--- src/rtl/instr_fetch_pkg.sv ---
// Shared types and constants for the instruction fetch stage.
// Latency: n/a (declarations only).
// Backpressure: n/a.
package ifetch_pkg;

   localparam int          XLEN      = 32;
   localparam logic [31:0] INSTR_NOP = 32'h0000_0013;   // addi x0,x0,0

   typedef enum logic [1:0] {
      IDLE = 2'd0,
      RUN  = 2'd1,
      HALT = 2'd2
   } fetch_state_e;

   // One IF/ID pipeline slot.
   typedef struct packed {
      logic            valid;
      logic [XLEN-1:0] pc;
      logic [XLEN-1:0] instr;
   } if_id_t;

endpackage

--- src/rtl/instr_fetch_if.sv ---
// Instruction memory read port between the fetch stage and instr_mem.
// Latency: memory returns data after the negedge of the issue cycle.
// Backpressure: none; the fetch side re-issues the same address while stalled.
//   imem_addr  word address, imem_rd_en read enable, imem_instr returned word.
interface instr_fetch_if;

   logic [ifetch_pkg::XLEN-1:0] imem_addr;
   logic                        imem_rd_en;
   logic [ifetch_pkg::XLEN-1:0] imem_instr;

   modport master (output imem_addr, output imem_rd_en, input imem_instr);
   modport slave  (input imem_addr, input imem_rd_en, output imem_instr);

endinterface

--- src/rtl/instr_fetch_if_id_reg.sv ---
// IF/ID pipeline register holding {valid, pc, instr}.
// Latency: 1 cycle from load to output.
// Backpressure: holds its contents when neither load nor bubble is asserted.
//   clk, rst_n (sync, active-low); bubble wins over load; q is the registered slot.
module if_id_reg
   import ifetch_pkg::*;
(
   input  logic            clk,
   input  logic            rst_n,
   input  logic            load,
   input  logic            bubble,
   input  logic [XLEN-1:0] pc_in,
   input  logic [XLEN-1:0] instr_in,
   output if_id_t          q
);

   always_ff @(posedge clk) begin
      if (!rst_n) begin
         q <= '{valid: 1'b0, pc: '0, instr: INSTR_NOP};
      end else if (bubble) begin
         q <= '{valid: 1'b0, pc: '0, instr: INSTR_NOP};
      end else if (load) begin
         q <= '{valid: 1'b1, pc: pc_in, instr: instr_in};
      end
   end

endmodule

--- src/rtl/instr_fetch.sv ---
// IF stage: owns the PC, drives the instr_mem read port, fills the IF/ID register.
// Latency: PC issued in cycle n appears on if_* after the posedge ending cycle n.
// Backpressure: stall_i holds PC and IF/ID; read enable stays high (re-read is harmless).
//   Ports: clk, rst_n (sync, active-low); fetch_en_i/stall_i/redirect_i/redirect_pc_i/halt_i
//   control; imem (instr_fetch_if.master) memory port; pc_o, if_valid_o, if_pc_o, if_instr_o,
//   fetch_fault_o (sticky). Define IFETCH_PERF_EN to add perf_fetch_cnt_o/perf_redirect_cnt_o.
module instr_fetch
   import ifetch_pkg::*;
#(
   parameter logic [31:0] RESET_PC   = 32'h0000_0000,
   parameter int          IMEM_DEPTH = 1024
)(
   input  logic              clk,
   input  logic              rst_n,
   input  logic              fetch_en_i,
   input  logic              stall_i,
   input  logic              redirect_i,
   input  logic [XLEN-1:0]   redirect_pc_i,
   input  logic              halt_i,
   instr_fetch_if.master     imem,
   output logic [XLEN-1:0]   pc_o,
   output logic              if_valid_o,
   output logic [XLEN-1:0]   if_pc_o,
   output logic [XLEN-1:0]   if_instr_o,
`ifdef IFETCH_PERF_EN
   output logic [31:0]       perf_fetch_cnt_o,
   output logic [31:0]       perf_redirect_cnt_o,
`endif
   output logic              fetch_fault_o
);

   localparam logic [31:0] DEPTH_W = 32'(IMEM_DEPTH);

   fetch_state_e    state;
   logic [XLEN-1:0] pc;
   logic            fault;
   logic [31:0]     word_idx;
   logic            run;
   logic            fault_hit;
   logic            commit;
   logic            bubble;
   if_id_t          if_id;

`ifdef IFETCH_PERF_EN
   logic [31:0]     fetch_cnt;
   logic [31:0]     redirect_cnt;
`endif

   assign word_idx  = {2'b00, pc[31:2]};
   assign run       = (state == RUN);
   assign fault_hit = (word_idx >= DEPTH_W);

   // Priority halt > redirect > stall > fault > normal. A fault is only
   // raised by a fetch that would otherwise commit.
   assign commit = run & ~halt_i & ~redirect_i & ~stall_i & ~fault_hit;
   assign bubble = ~run | halt_i | redirect_i | (~stall_i & fault_hit);

   always_ff @(posedge clk) begin
      if (!rst_n) begin
         state <= IDLE;
         pc    <= RESET_PC;
         fault <= 1'b0;
`ifdef IFETCH_PERF_EN
         fetch_cnt    <= '0;
         redirect_cnt <= '0;
`endif
      end else begin
         case (state)
            IDLE: begin
               if (fetch_en_i) state <= RUN;
            end
            RUN: begin
               if (halt_i) begin
                  state <= HALT;
               end else if (redirect_i) begin
                  pc <= redirect_pc_i & ~32'd3;
`ifdef IFETCH_PERF_EN
                  redirect_cnt <= redirect_cnt + 32'd1;
`endif
               end else if (stall_i) begin
                  pc <= pc;
               end else if (fault_hit) begin
                  fault <= 1'b1;
                  state <= HALT;
               end else begin
                  pc <= pc + 32'd4;
`ifdef IFETCH_PERF_EN
                  fetch_cnt <= fetch_cnt + 32'd1;
`endif
               end
            end
            default: begin
               // HALT is left only through reset.
               state <= HALT;
            end
         endcase
      end
   end

   if_id_reg u_if_id (
      .clk      (clk),
      .rst_n    (rst_n),
      .load     (commit),
      .bubble   (bubble),
      .pc_in    (pc),
      .instr_in (imem.imem_instr),
      .q        (if_id)
   );

   assign imem.imem_addr  = word_idx;
   assign imem.imem_rd_en = run;

   assign pc_o          = pc;
   assign if_valid_o    = if_id.valid;
   assign if_pc_o       = if_id.pc;
   assign if_instr_o    = if_id.instr;
   assign fetch_fault_o = fault;

`ifdef IFETCH_PERF_EN
   assign perf_fetch_cnt_o    = fetch_cnt;
   assign perf_redirect_cnt_o = redirect_cnt;
`endif

endmodule

--- src/flat_wrapper.sv ---
// flat-port wrapper written by rule: the top's interface ports become plain ports
module instr_fetch_flat import ifetch_pkg::*;
#(
   parameter logic [31:0] RESET_PC   = 32'h0000_0000,
   parameter int          IMEM_DEPTH = 1024
)
  (clk, rst_n, fetch_en_i, stall_i, redirect_i, redirect_pc_i, halt_i, pc_o, if_valid_o, if_pc_o, if_instr_o, fetch_fault_o, imem_imem_addr, imem_imem_rd_en, imem_imem_instr);
  instr_fetch_if imem_i ();
  input  logic clk;
  input  logic rst_n;
  input  logic fetch_en_i;
  input  logic stall_i;
  input  logic redirect_i;
  input  logic [XLEN-1:0] redirect_pc_i;
  input  logic halt_i;
  output logic [XLEN-1:0] pc_o;
  output logic if_valid_o;
  output logic [XLEN-1:0] if_pc_o;
  output logic [XLEN-1:0] if_instr_o;
  output logic fetch_fault_o;
  output wire logic [$bits(imem_i.imem_addr)-1:0] imem_imem_addr;
  output wire logic [$bits(imem_i.imem_rd_en)-1:0] imem_imem_rd_en;
  input wire logic [$bits(imem_i.imem_instr)-1:0] imem_imem_instr;
  assign imem_imem_addr = imem_i.imem_addr;
  assign imem_imem_rd_en = imem_i.imem_rd_en;
  assign imem_i.imem_instr = imem_imem_instr;
  instr_fetch #(.RESET_PC(RESET_PC), .IMEM_DEPTH(IMEM_DEPTH)) u_core (.clk(clk), .rst_n(rst_n), .fetch_en_i(fetch_en_i), .stall_i(stall_i), .redirect_i(redirect_i), .redirect_pc_i(redirect_pc_i), .halt_i(halt_i), .imem(imem_i), .pc_o(pc_o), .if_valid_o(if_valid_o), .if_pc_o(if_pc_o), .if_instr_o(if_instr_o), .fetch_fault_o(fetch_fault_o));
endmodule
--- config.mk ---
export PLATFORM = ihp-sg13g2
export DESIGN_NAME = instr_fetch_flat
export DESIGN_NICKNAME = d
export VERILOG_FILES = /design/src/rtl/instr_fetch_pkg.sv /design/src/rtl/instr_fetch_if.sv /design/src/rtl/instr_fetch_if_id_reg.sv /design/src/rtl/instr_fetch.sv /design/src/flat_wrapper.sv
export SDC_FILE = /design/constraint.sdc
export NUM_CORES = 1
export LEC_CHECK = 0
export BUFFER_PORTS_ARGS = -buffer_cell sg13g2_buf_2
export CAP_MARGIN = 20
export CORE_MARGIN = 17
export CORE_UTILIZATION = 51
export CTS_BUF_LIST = sg13g2_buf_4
export CTS_CLUSTER_DIAMETER = 40
export DETAILED_ROUTE_END_ITERATION = 8
export GPL_ROUTABILITY_DRIVEN = 0
export PLACE_DENSITY = 0.82
export SLEW_MARGIN = 40
export SYNTH_ARGS = -nofsm -noshare
export SYNTH_HDL_FRONTEND = slang
export SYNTH_SLANG_ARGS = --single-unit
--- constraint.sdc ---
create_clock -name clk -period 1.49 [get_ports clk]
set_input_delay 0 -clock clk [delete_from_list [all_inputs] [get_ports clk]]
set_output_delay 0 -clock clk [all_outputs]
set_load 0.02 [all_outputs]
# Word-level counts from Yosys, hierarchy flattened
# Index checks and enable logic that the tools add are counted.
# classes
n_reduce_logical,5
n_lt_le_gt_ge,1
n_eq_ne,7
muxes,9
n_bitwise,14
add_sub_neg,1
# op_table
cell,count
$mux 32,3
$add 32x3->32 const B,1
$ge 30x11->1 const B,1
$mux 2,5
$ne 3x3->1 const B,3
$reduce_and 4->1,2
$not 1->1,6
$and 1x1->1,5
$reduce_and 5->1,1
$ne 2x2->1 const B,2
$pmux 2 s2,1
$or 1x1->1,3
$eq 2x1->1 const B,1
$logic_not 2->1,1
$ne 2x1->1 const B,1
$reduce_or 2->1,1
# totals
inputBits,70
ff_bits,100
elab_cells,43

# Logic depth before layout (Yosys ltp)
# Gate-level depths: netlist (run 1).
# logic_depth
depth_word,6
ltp_mapped,8
depth_no_buf,5

# Cells and area by module
# Synthesis (run 1) repeated with hierarchy kept, for this count alone.
# unflattened
hier_cells,580
hier_area_um2,9263.9
# modules_own_cells
mod,cells_per_inst,seq_area_each_um2,n_inst,area_each_um2
if_id_reg,279,3184.3,1,5181.9
instr_fetch,301,1616.6,1,4082.0

# Worst setup path after synthesis (run 1)
# OpenSTA, ideal clock, no wires.
# synth_timing
path_kind,flip-flop to flip-flop
startpoint,register u_core.pc[3] (netlist: u_core.pc_o[3])
endpoint,register u_core.pc[26] (netlist: u_core.pc_o[26])
stages_incl_launch_ff,7
path_slack_ps,180
synth_period_minus_slack_ps,1310
setup_ps,128
arrival_ps,1182
cell_sequence,dfrbpq_1 -> and4_1 -> buf_2 -> nand4_1 -> nor4_2 -> a22oi_1 -> o21ai_1
# synth_between
elab_chain_cells,4
elab_cells_between_ends,7
classes_between,add/sub: 1; order compare: 1; eq/ne: 1; mux: 3; reduce/logical: 1
# synth_rtl
element,line,rtl
"start, declared",instr_fetch.sv:35,logic [XLEN-1:0] pc;
"start signal, assigned",instr_fetch.sv:76,pc <= redirect_pc_i & ~32'd3;
"start signal, assigned",instr_fetch.sv:81,pc <= pc;
"start signal, assigned",instr_fetch.sv:86,pc <= pc + 32'd4;
$add 32x3->32,instr_fetch.sv:86,
$mux 32,instr_fetch.sv:82,end else if (fault_hit) begin
$mux 32,instr_fetch.sv:80,end else if (stall_i) begin
$mux 32,instr_fetch.sv:75,end else if (redirect_i) begin
# Parallel ways exist; a longest one is shown, timed or not. The select of a mux whose other input is x is not followed.
# A chain may end at the register's enable or synchronous reset.

# Worst setup path in the final report (run 1)
# layout_timing
startpoint,register u_core.pc[12] (netlist: u_core.pc_o[12])
endpoint,register u_core.pc[27] (netlist: u_core.pc_o[27])
# The elaborated chain is that of the path after synthesis.

==> impl_metrics.json, run 1 <==
{
  "start_kind": "flop",
  "outcome": "finished, violations left",
  "p_int_mw": 4.130,
  "synth_xor_area_frac": 0,
  "ys_types": 33,
  "clock_path_buffers": 2,
  "antennaDiodeCount": 0,
  "grt_pass1_vias": 4793,
  "yosys_warnings": 1,
  "r2r_end": "u_core.pc_o[27]",
  "muxShareOfSynthArea": 0.006444,
  "vdd_drop_max_uv": 11530,
  "endpoint_kind": "flop",
  "htreeDepth": 4,
  "worstMarginPinSlew_ps": 340.1,
  "cap_viol_max_count": 0,
  "fp.coreArea_sq_um": 15990,
  "place_worst_setup_slack_ps": 16.03,
  "grt_pass1_wl_um": 33980,
  "viasPerCell": 5.390,
  "stdcell_area_sq_um": 12230,
  "final_layout_size_suffix_gt1_frac": 0.2734,
  "whs_path_depth": 4,
  "cts_made_buffers": 17,
  "path_clk_slew_ps": 50,
  "routed_wl_um": 22770,
  "fmax_ghz": 0.7085,
  "regToRegStartpoint": "u_core.pc_o[12]",
  "fin_crit_ps": 1412,
  "crit_arrival_ps": 1570,
  "hold_path_class": "in2reg",
  "hold_viol": 0,
  "drv_fanout": 1,
  "r2r_setup_slack_ps": 80,
  "critPathKind": "reg2reg",
  "setup_violations": 0,
  "io_buffers": 192,
  "power_frac_comb": 0.091,
  "wl_per_cell_um": 25.41,
  "die_x_um": 162.7,
  "row_count": 33,
  "drt_iter0_drc": 236,
  "relSlewSlack": 0.8644,
  "p_leak_nw": 320.5,
  "initial_core_util": 0.5284,
  "dieArea_sq_um": 26470,
  "power.switching_mw": 0.7703,
  "drv_slew": 0,
  "cts-root-buf": "buf_4",
  "nets": 968,
  "cts_sinks": 96,
  "num_tap_cells": 0,
  "clock_latency_ps": 290,
  "seqPwrFrac": 0.715,
  "p_total_mw": 4.900,
  "crit_path_max_fanout": 4,
  "period_share": 0.9473,
  "vias": 4829,
  "antenna_found_initial": 0,
  "whs_endpoint": "u_core.pc_o[3]",
  "place_area_sq_um": 10810,
  "ys_seq_elements": 96,
  "grt_max_degree": 17,
  "synth_compound_area_frac": 0.1312,
  "cts_tree": "done",
  "grt_overflow": 0,
  "route.detailed.drc": 0,
  "synth_comb_area_leader": "simple AND/OR/NAND/NOR gates",
  "required_ps": 1640,
  "hpwl_um": 16550,
  "synth_cells": 514,
  "first_pass_iters": 4,
  "ys_seq_area_frac": 0.5567,
  "fin_ws_ps": 78.48,
  "syn2layout_area_growth_pct": 44.82,
  "switching_share": 0.1572,
  "fin_skew_ps": 7.019,
  "power.density_nw_per_um2": 400.5,
  "io-pin-count": 201,
  "yosys.area_share.simple": 0.2264,
  "die_h_um": 162.7,
  "track_usage": 0.1131,
  "clkPwrFrac": 0.193,
  "worstRegToRegCells": 6,
  "postRouteAntennaNets": 0,
  "min_from": "redirect_pc_i[3]",
  "syn_avg_cell_area_sq_um": 16.44,
  "syn_area_sq_um": 8448,
  "violations": "fanout limit"
}
-- cells in the mapped netlist --
cell type | instances | area [sq um]
a21o_1 | 8 | 101.6
buf_4 | 4 | 58.06
and2_1 | 28 | 254.0
nor2_1 | 22 | 159.7
nor3_1 | 4 | 36.29
or4_1 | 1 | 14.52
nor3_2 | 1 | 16.33
nand2_1 | 114 | 827.4
nor4_2 | 7 | 152.4
a221oi_1 | 2 | 29.03
and4_1 | 3 | 43.55
tielo | 1 | 7.258
a22oi_1 | 11 | 119.3
buf_2 | 7 | 63.50
nor2b_2 | 1 | 12.70
nand3b_1 | 3 | 38.10
inv_1 | 10 | 54.43
nor2b_1 | 1 | 9.072
buf_1 | 53 | 384.7
and3_1 | 5 | 63.50
mux2_1 | 3 | 54.43
dfrbpq_1 | 96 | 4703
tiehi | 1 | 7.258
a21oi_2 | 1 | 14.52
buf_8 | 4 | 94.35
nor4_1 | 2 | 21.77
nand4_1 | 4 | 43.55
o21ai_1 | 18 | 163.3
nand2_2 | 1 | 10.89
or2_1 | 5 | 45.36
nand3_1 | 12 | 108.9
nand2b_1 | 6 | 54.43
a21oi_1 | 75 | 680.4
-- timing repair --
| item | CTS | global route |
|---|---|---|
| hold endpoints to repair | 62 | 0 |
| hold buffers | 63 | 0 |
| endpoints found under the setup margin | 0 | 52 |
| resized for setup | 0 | 16 |
| setup buffers | 0 | 12 |
-- logic make-up after synthesis --
kind of cell,Yosys count
muxes,3
AOI/OAI and AO/OA,115
DFF,96
buffers and inverters,78
other,2
and+or+nand+nor,220
-- registers in the layout, summed over array words and instances, names as in the netlist --
name	flops
u_core.u_if_id.q	63
u_core.pc_o	30
u_core.state	2
u_core.fetch_fault_o	1
-- per-layer routing --
layer,up-vias,GRT usage,routed length [um]
Metal5,-,0,40
Metal4,4,0.007438,1245
Metal3,187,0.1613,9054
Metal2,2203,0.3010,12430
Metal1,2435,-,-
-- critical path: stages (launching register included) --
cell and delay (ps):
dfrbpq_1 200, buf_1 140, and3_1 140, nand4_1 280
nor4_2 300, a22oi_1 130, o21ai_1 100
-- power groups by stage --
stage | combinational, mW | sequential [mW] | clock [mW]
after floorplan | 0.175 | 3.56 | 0
after global placement | 0.306 | 3.55 | 0
after detailed placement | 0.313 | 3.55 | 0
after CTS | 0.417 | 3.50 | 0.974
after global routing | 0.483 | 3.50 | 1.06
final | 0.448 | 3.51 | 0.947
-- cell usage in the layout, fill, tap and decap left out, drive strengths merged --
master       Yosys  final
and3             5      5
or2              5      5
dfrbpq          96     96
o21ai           18     18
nor2b            2      2
nand2          115    115
a21oi           76     76
nor4             9      9
nand3b           3      3
and4             3      3
nand2b           6      6
tielo            1      6
nand4            4      4
a21o             8      8
nor2            22     22
nor3             5      5
dlygate4sd3      0     63
and2            28     28
or4              1      1
inv             10     10
nand3           12     12
tiehi            1     96
a22oi           11     11
buf             68    287
a221oi           2      2
mux2             3      3
-- worst max-delay path by stage --
stage,start,end,slack (ps),cells past startpoint
5_1_grt,u_core.pc_o[28],u_core.u_if_id.q[4],-3,7
2_1_floorplan,u_core.pc_o[3],u_core.pc_o[26],180,6
6_report,u_core.pc_o[12],u_core.pc_o[27],80,6
4_1_cts,u_core.pc_o[19],u_core.u_if_id.q[12],4,8
3_3_place_gp,u_core.pc_o[19],u_core.u_if_id.q[1],90,7
3_5_place_dp,u_core.pc_o[19],u_core.u_if_id.q[12],20,8
-- stage by stage --
step	cells	utilization	setup TNS, ps	hold slack (ps)
6_report	896	0.7653	0	36.54
4_1_cts	884	0.7562	0	8.439
3_3_place_gp	803	0.6760	0	173.3
3_5_place_dp	804	0.6764	0	177.2
2_1_floorplan	614	-	0	104.9
5_1_grt	896	0.7653	-3.036	15.19
-- cell type report --
class,instances,area (sq um)
clock buffers,17,246.8
fillers,689,3752
inverters,10,54.43
multi-input cells,338,3090
flip-flops and latches,96,4708
tie cells,102,740.3
repair buffers,333,3395
Note: power is estimated with default switching activity, not from simulation.
==> inputs of run 2 (changes only) <==
CORE_ASPECT_RATIO = 2   (was default)
==> run 2 against run 1 <==
The run still ends with fanout limit unresolved. Clock power rose by 2%. Non-clock buffer count rose by 7. Routed wire length rose by 2.0%. Sequential power barely moved. Critical path depth rose by 2. Final cell count rose by 0.78%. Register-to-register slack got worse by 40 ps. Setup slack got worse by 42 ps. Global-route usage rose by 0.35 points. Worst hold slack improved by 40 ps. Largest cell class unchanged. Highest routed layer is now Metal4.
==> impl_metrics.json, run 2 (same netlist as run 1, synthesis figures left out) <==
{
  "htreeDepth": 4,
  "worstMarginPinSlew_ps": 268.1,
  "min_from": "redirect_i",
  "grt_overflow": 0,
  "p_leak_nw": 331.7,
  "clock_latency_ps": 300,
  "drv_slew": 0,
  "antennaDiodeCount": 0,
  "cap_viol_max_count": 0,
  "drt_iter0_drc": 351,
  "io_buffers": 192,
  "vias": 4985,
  "regArea_sq_um": 4707,
  "final_layout_size_suffix_gt1_frac": 0.2702,
  "grt_pass1_vias": 4814,
  "fin_skew_ps": 7.008,
  "cts_tree": "done",
  "required_ps": 1680,
  "cts-root-buf": "buf_4",
  "multi_input_area_sq_um": 3097,
  "grt_pass1_wl_um": 34810,
  "violations": "fanout limit",
  "relSlewSlack": 0.8931,
  "grt_max_degree": 17,
  "path_clk_slew_ps": 50,
  "hold_viol": 0,
  "cts_sinks": 96,
  "vdd_drop_max_uv": 5043,
  "fmax_ghz": 0.6879,
  "postRouteAntennaNets": 0,
  "fin_ws_ps": 36.29,
  "io-pin-count": 201,
  "setup_violations": 0,
  "clock_path_buffers": 2,
  "initial_core_util": 0.5241,
  "endpoint_kind": "flop",
  "crit_arrival_ps": 1640,
  "track_usage": 0.1167,
  "nets": 975,
  "die_x_um": 125.0,
  "routed_wl_um": 23230,
  "fp.coreArea_sq_um": 16120,
  "row_count": 47,
  "largest-register": "u_core.u_if_id.q",
  "cts_made_buffers": 17,
  "place_worst_setup_slack_ps": -17.84,
  "first_pass_iters": 5,
  "regToRegStartpoint": "u_core.pc_o[29]",
  "whs_path_depth": 4,
  "nFillCells": 649,
  "dieArea_sq_um": 27000,
  "hpwl_um": 17230,
  "drv_fanout": 1,
  "whs_endpoint": "u_core.pc_o[10]",
  "hold_path_class": "in2reg",
  "outcome": "finished, violations left",
  "period_share": 0.9756,
  "worstRegToRegCells": 8,
  "post-route-util": 0.7661,
  "layout_common_cells": "205 x buf_2, 113 x nand2_1, 96 x tiehi",
  "num_tap_cells": 0,
  "viasPerCell": 5.520,
  "fin_crit_ps": 1454,
  "power.density_nw_per_um2": 399.1,
  "final_common_cell": "buf_2",
  "die_h_um": 216.0,
  "critPathKind": "reg2reg",
  "largest_reg_flops": 63,
  "antenna_found_initial": 0,
  "start_kind": "flop",
  "route.detailed.drc": 0,
  "syn2layout_area_growth_pct": 46.16,
  "r2r_setup_slack_ps": 40,
  "r2r_end": "u_core.u_if_id.q[1]",
  "wl_per_cell_um": 25.73,
  "crit_path_max_fanout": 6
}
run 2: changes by cell type in the layout (fill, tap and decap cells not counted), sizes merged:
cell	before	now
buf	287	289
dlygate4sd3	63	68
run 2: worst max-delay path by stage:
stage / from / end / slack (ps) / cells after the start
2_1_floorplan: u_core.pc_o[3] / u_core.pc_o[26] / 180 / 6
3_3_place_gp: u_core.pc_o[19] / u_core.u_if_id.q[30] / 40 / 8
3_5_place_dp: u_core.pc_o[19] / u_core.u_if_id.q[21] / -20 / 8
4_1_cts: u_core.pc_o[25] / u_core.u_if_id.q[31] / 40 / 8
5_1_grt: u_core.pc_o[19] / u_core.u_if_id.q[42] / -9 / 9
6_report: u_core.pc_o[29] / u_core.u_if_id.q[1] / 40 / 8
run 2: report_power, final:
group / switching (mW) / internal, mW / total (mW)
clock network: 0.545 / 0.417 / 0.962
logic: 0.229 / 0.230 / 0.459
registers: 0.0164 / 3.49 / 3.51
total: 0.790 / 4.14 / 4.93
run 2: repair_timing:
item                                   in CTS  in global routing
setup endpoints to repair                  11                 49
pin swaps                                   1                  5
gates resized for setup                     3                 18
setup buffers                               4                 10
endpoints found under the hold margin      63                  4
hold buffers                               64                  4
run 2: per-layer routing:
metal | GRT usage | wire (um) | vias up
Metal3 | 0.1478 | 8745 | 254
Metal1 | - | - | 2445
Metal5 | 0 | 0 | -
Metal4 | 0.004772 | 1471 | 0
Metal2 | 0.3364 | 13010 | 2286
run 2: critical path, stage by stage (launching register included):
cell,delay [ps]
dfrbpq_2,200
nor4_2,230
nand3_1,130
buf_2,130
nor4_2,160
buf_4,170
buf_1,80
mux2_1,150
or2_1,100
run 2: layout make-up:
class / instances / share of cell area
Clock buffer: 17 / 0.01999
Inverter: 10 / 0.004409
Multi-Input combinational cell: 338 / 0.2508
Sequential cell: 96 / 0.3812
Tie cell: 102 / 0.05996
Timing Repair Buffer: 340 / 0.2836
run 2: through the flow:
step	total power, mW	setup TNS, ps	hold slack, ps	instances	cell area, sq um
2_1_floorplan	3.738	0	104.9	614	9174
3_3_place_gp	3.860	0	170.9	804	10810
3_5_place_dp	3.869	-73.05	172.0	804	10810
4_1_cts	4.910	0	0.01654	889	12150
5_1_grt	5.076	-16.57	47.51	903	12350
6_report	4.927	0	76.86	903	12350
==> inputs of run 3 (changes only) <==
CORE_UTILIZATION = 52   (was 51)
SYNTH_HIERARCHICAL = 1   (was default)
==> run 3 against run 2 <==
The flow still finishes with violations (fanout limit). Register-to-register slack got worse by 20 ps. Routed wire length is 16% higher. Synthesized cell count is 13% higher. Sequential share of layout area down 2.7 points. First-iteration DRC count increased by 25%. Critical path type unchanged. Largest cell class unchanged. Largest power group unchanged.
==> impl_metrics.json, run 3 <==
{
  "die_h_um": 222.8,
  "track_usage": 0.1268,
  "fp.coreArea_sq_um": 17430,
  "dr_wl_metal3_um": 10310,
  "io_buffers": 194,
  "clock_path_buffers": 2,
  "power.density_nw_per_um2": 382.2,
  "drv_fanout": 1,
  "ys_seq_elements": 98,
  "first_pass_iters": 5,
  "antenna_found_initial": 0,
  "place_worst_setup_slack_ps": -25.14,
  "routed_wl_um": 27000,
  "nets": 1067,
  "io-pin-count": 201,
  "period_share": 0.9882,
  "viasPerCell": 5.646,
  "hold_viol": 0,
  "cts-root-buf": "buf_4",
  "final_layout_size_suffix_gt1_frac": 0.2696,
  "cts_tree": "done",
  "ys_types": 32,
  "layout_common_cells": "213 x buf_2, 98 x tiehi, 96 x dfrbpq_1",
  "antennaDiodeCount": 0,
  "wl_metal4_um": 2001,
  "fin_skew_ps": 8.500,
  "route.detailed.drc": 0,
  "fmax_ghz": 0.6792,
  "row_count": 49,
  "drt_iter0_drc": 438,
  "largest-register": "u_core/u_if_id/q",
  "yosys_warnings": 5,
  "clock_latency_ps": 300,
  "dieArea_sq_um": 28600,
  "critPathKind": "reg2reg",
  "start_kind": "flop",
  "worstMarginPinSlew_ps": 400.3,
  "final_common_cell": "buf_2",
  "cap_viol_max_count": 0,
  "required_ps": 1660,
  "metal2_length_um": 14690,
  "hold_path_class": "in2reg",
  "initial_core_util": 0.5317,
  "crit_path_max_fanout": 8,
  "postRouteAntennaNets": 0,
  "syn_avg_cell_area_sq_um": 15.97,
  "vias": 5697,
  "vdd_drop_max_uv": 5075,
  "synth.most_common_cell": "dfrbpq_1",
  "synth_common_cells": "98 x dfrbpq_1, 88 x a21oi_1, 83 x nand2_1",
  "grt_max_degree": 17,
  "fin_ws_ps": 17.63,
  "setup_violations": 0,
  "synth_top_cell_by_area": "dfrbpq_1",
  "violations": "fanout limit",
  "hpwl_um": 19670,
  "synth_cells": 580,
  "fin_crit_ps": 1472,
  "ys_seq_area_frac": 0.5182,
  "largest_reg_flops": 65,
  "synth-main-ff-cell": "dfrbpq_1",
  "syn_area_sq_um": 9264,
  "rsz0062_at_grt": "yes",
  "relSlewSlack": 0.8403,
  "num_tap_cells": 0,
  "endpoint_kind": "flop",
  "die_x_um": 128.4,
  "grt_pass1_wl_um": 39690,
  "outcome": "finished, violations left",
  "cts_made_buffers": 17,
  "path_clk_slew_ps": 50,
  "htreeDepth": 4,
  "grt_pass1_vias": 5510,
  "p_leak_nw": 344.0,
  "grt_overflow": 0,
  "crit_arrival_ps": 1640,
  "drv_slew": 0,
  "yosys-top-cells-area": "dfrbpq_1 52%, a21oi_1 8.6%, nand2b_1 6.7%",
  "highest_layer": "Metal5",
  "cts_sinks": 98,
  "synth_top_area_share": 0.5182,
  "p_total_mw": 5.181,
  "wl_per_cell_um": 26.76,
  "syn2layout_area_growth_pct": 46.32
}
==> run 3: cell count changes in the layout (fill, tap and decap cells not counted), moves of 7 or more <==
| cell | change |
|---|---|
| nor4_1 | +10 |
| and2_1 | -15 |
| a221oi_1 | +8 |
| nand2_1 | -33 |
| inv_1 | +18 |
| o21ai_1 | +16 |
| buf_1 | +11 |
| buf_2 | +8 |
| a21oi_2 | +7 |
| nand2b_1 | +61 |
| buf_8 | +10 |
==> run 3: path summary, 6_finish.rpt <==
check | slack (ps) | cells after the start | start | end
hold reg to reg | 310 | 2 | u_core/u_if_id/q[36] | u_core/u_if_id/q[36]
setup / recovery | 20 | 10 | u_core/pc_o[15] | u_core/u_if_id/q[11]
setup reg to reg | 20 | 10 | u_core/pc_o[15] | u_core/u_if_id/q[11]
hold / removal | 20 | 4 | redirect_pc_i[3] | u_core/pc_o[3]
==> run 3: final cells by class <==
class                           instances  area, sq um
Clock buffer                           17        246.8
Clock inverter                         14        76.20
Fill cell                             723         3870
Inverter                               14        76.20
Multi-Input combinational cell        393         3716
Sequential cell                        98         4805
Tie cell                              104        754.8
Timing Repair Buffer                  369         3881
==> run 3: per-layer routing <==
metal	GRT usage	vias up
Metal2	0.3514	2621
Metal1	-	2772
Metal3	0.1641	302
Metal5	0	-
Metal4	0.01307	2
==> run 3: repair_timing <==
item | CTS | global route
setup endpoints to repair | 29 | 71
pin swaps | 1 | 3
endpoints found under the hold margin | 58 | 0
gates resized for setup | 3 | 37
hold buffers | 63 | 0
setup buffers | 2 | 5
==> run 3: kinds of logic after synthesis <==
family | after synthesis | share of synthesized area
mux | 3 | 0.005876
buf+inv | 86 | 0.08774
other cells | 3 | 0.002350
flops | 98 | 0.5182
simple gates | 243 | 0.2321
compound gates | 147 | 0.1537
==> run 3: report_power, final <==
| part | internal [mW] | switching, mW |
|---|---|---|
| registers | 3.56 | 0.0108 |
| clock network | 0.446 | 0.620 |
| logic | 0.262 | 0.280 |
| total | 4.27 | 0.910 |
==> run 3: worst max-delay path, stage by stage (launching register included) <==
cell and delay (ps):
dfrbpq_1 190, nor4_2 160, buf_1 120, nand3_1 70, buf_2 110, nor4_2 200
buf_8 150, buf_2 120, buf_1 110, nand2_1 50, a21oi_1 80
==> run 3: metrics by stage <==
stage                     setup TNS, ps  hold slack [ps]  cell area, sq um    util  std cells
final                                 0            18.41             13560  0.7779       1009
after global routing             -360.7            8.564             13560  0.7779       1009
after CTS                             0            1.073             13360  0.7666       1004
after global placement           -127.7            173.7             11970  0.6871        908
after detailed placement         -168.7            178.1             11970  0.6871        908
after floorplan                       0            102.2             10010       -        681
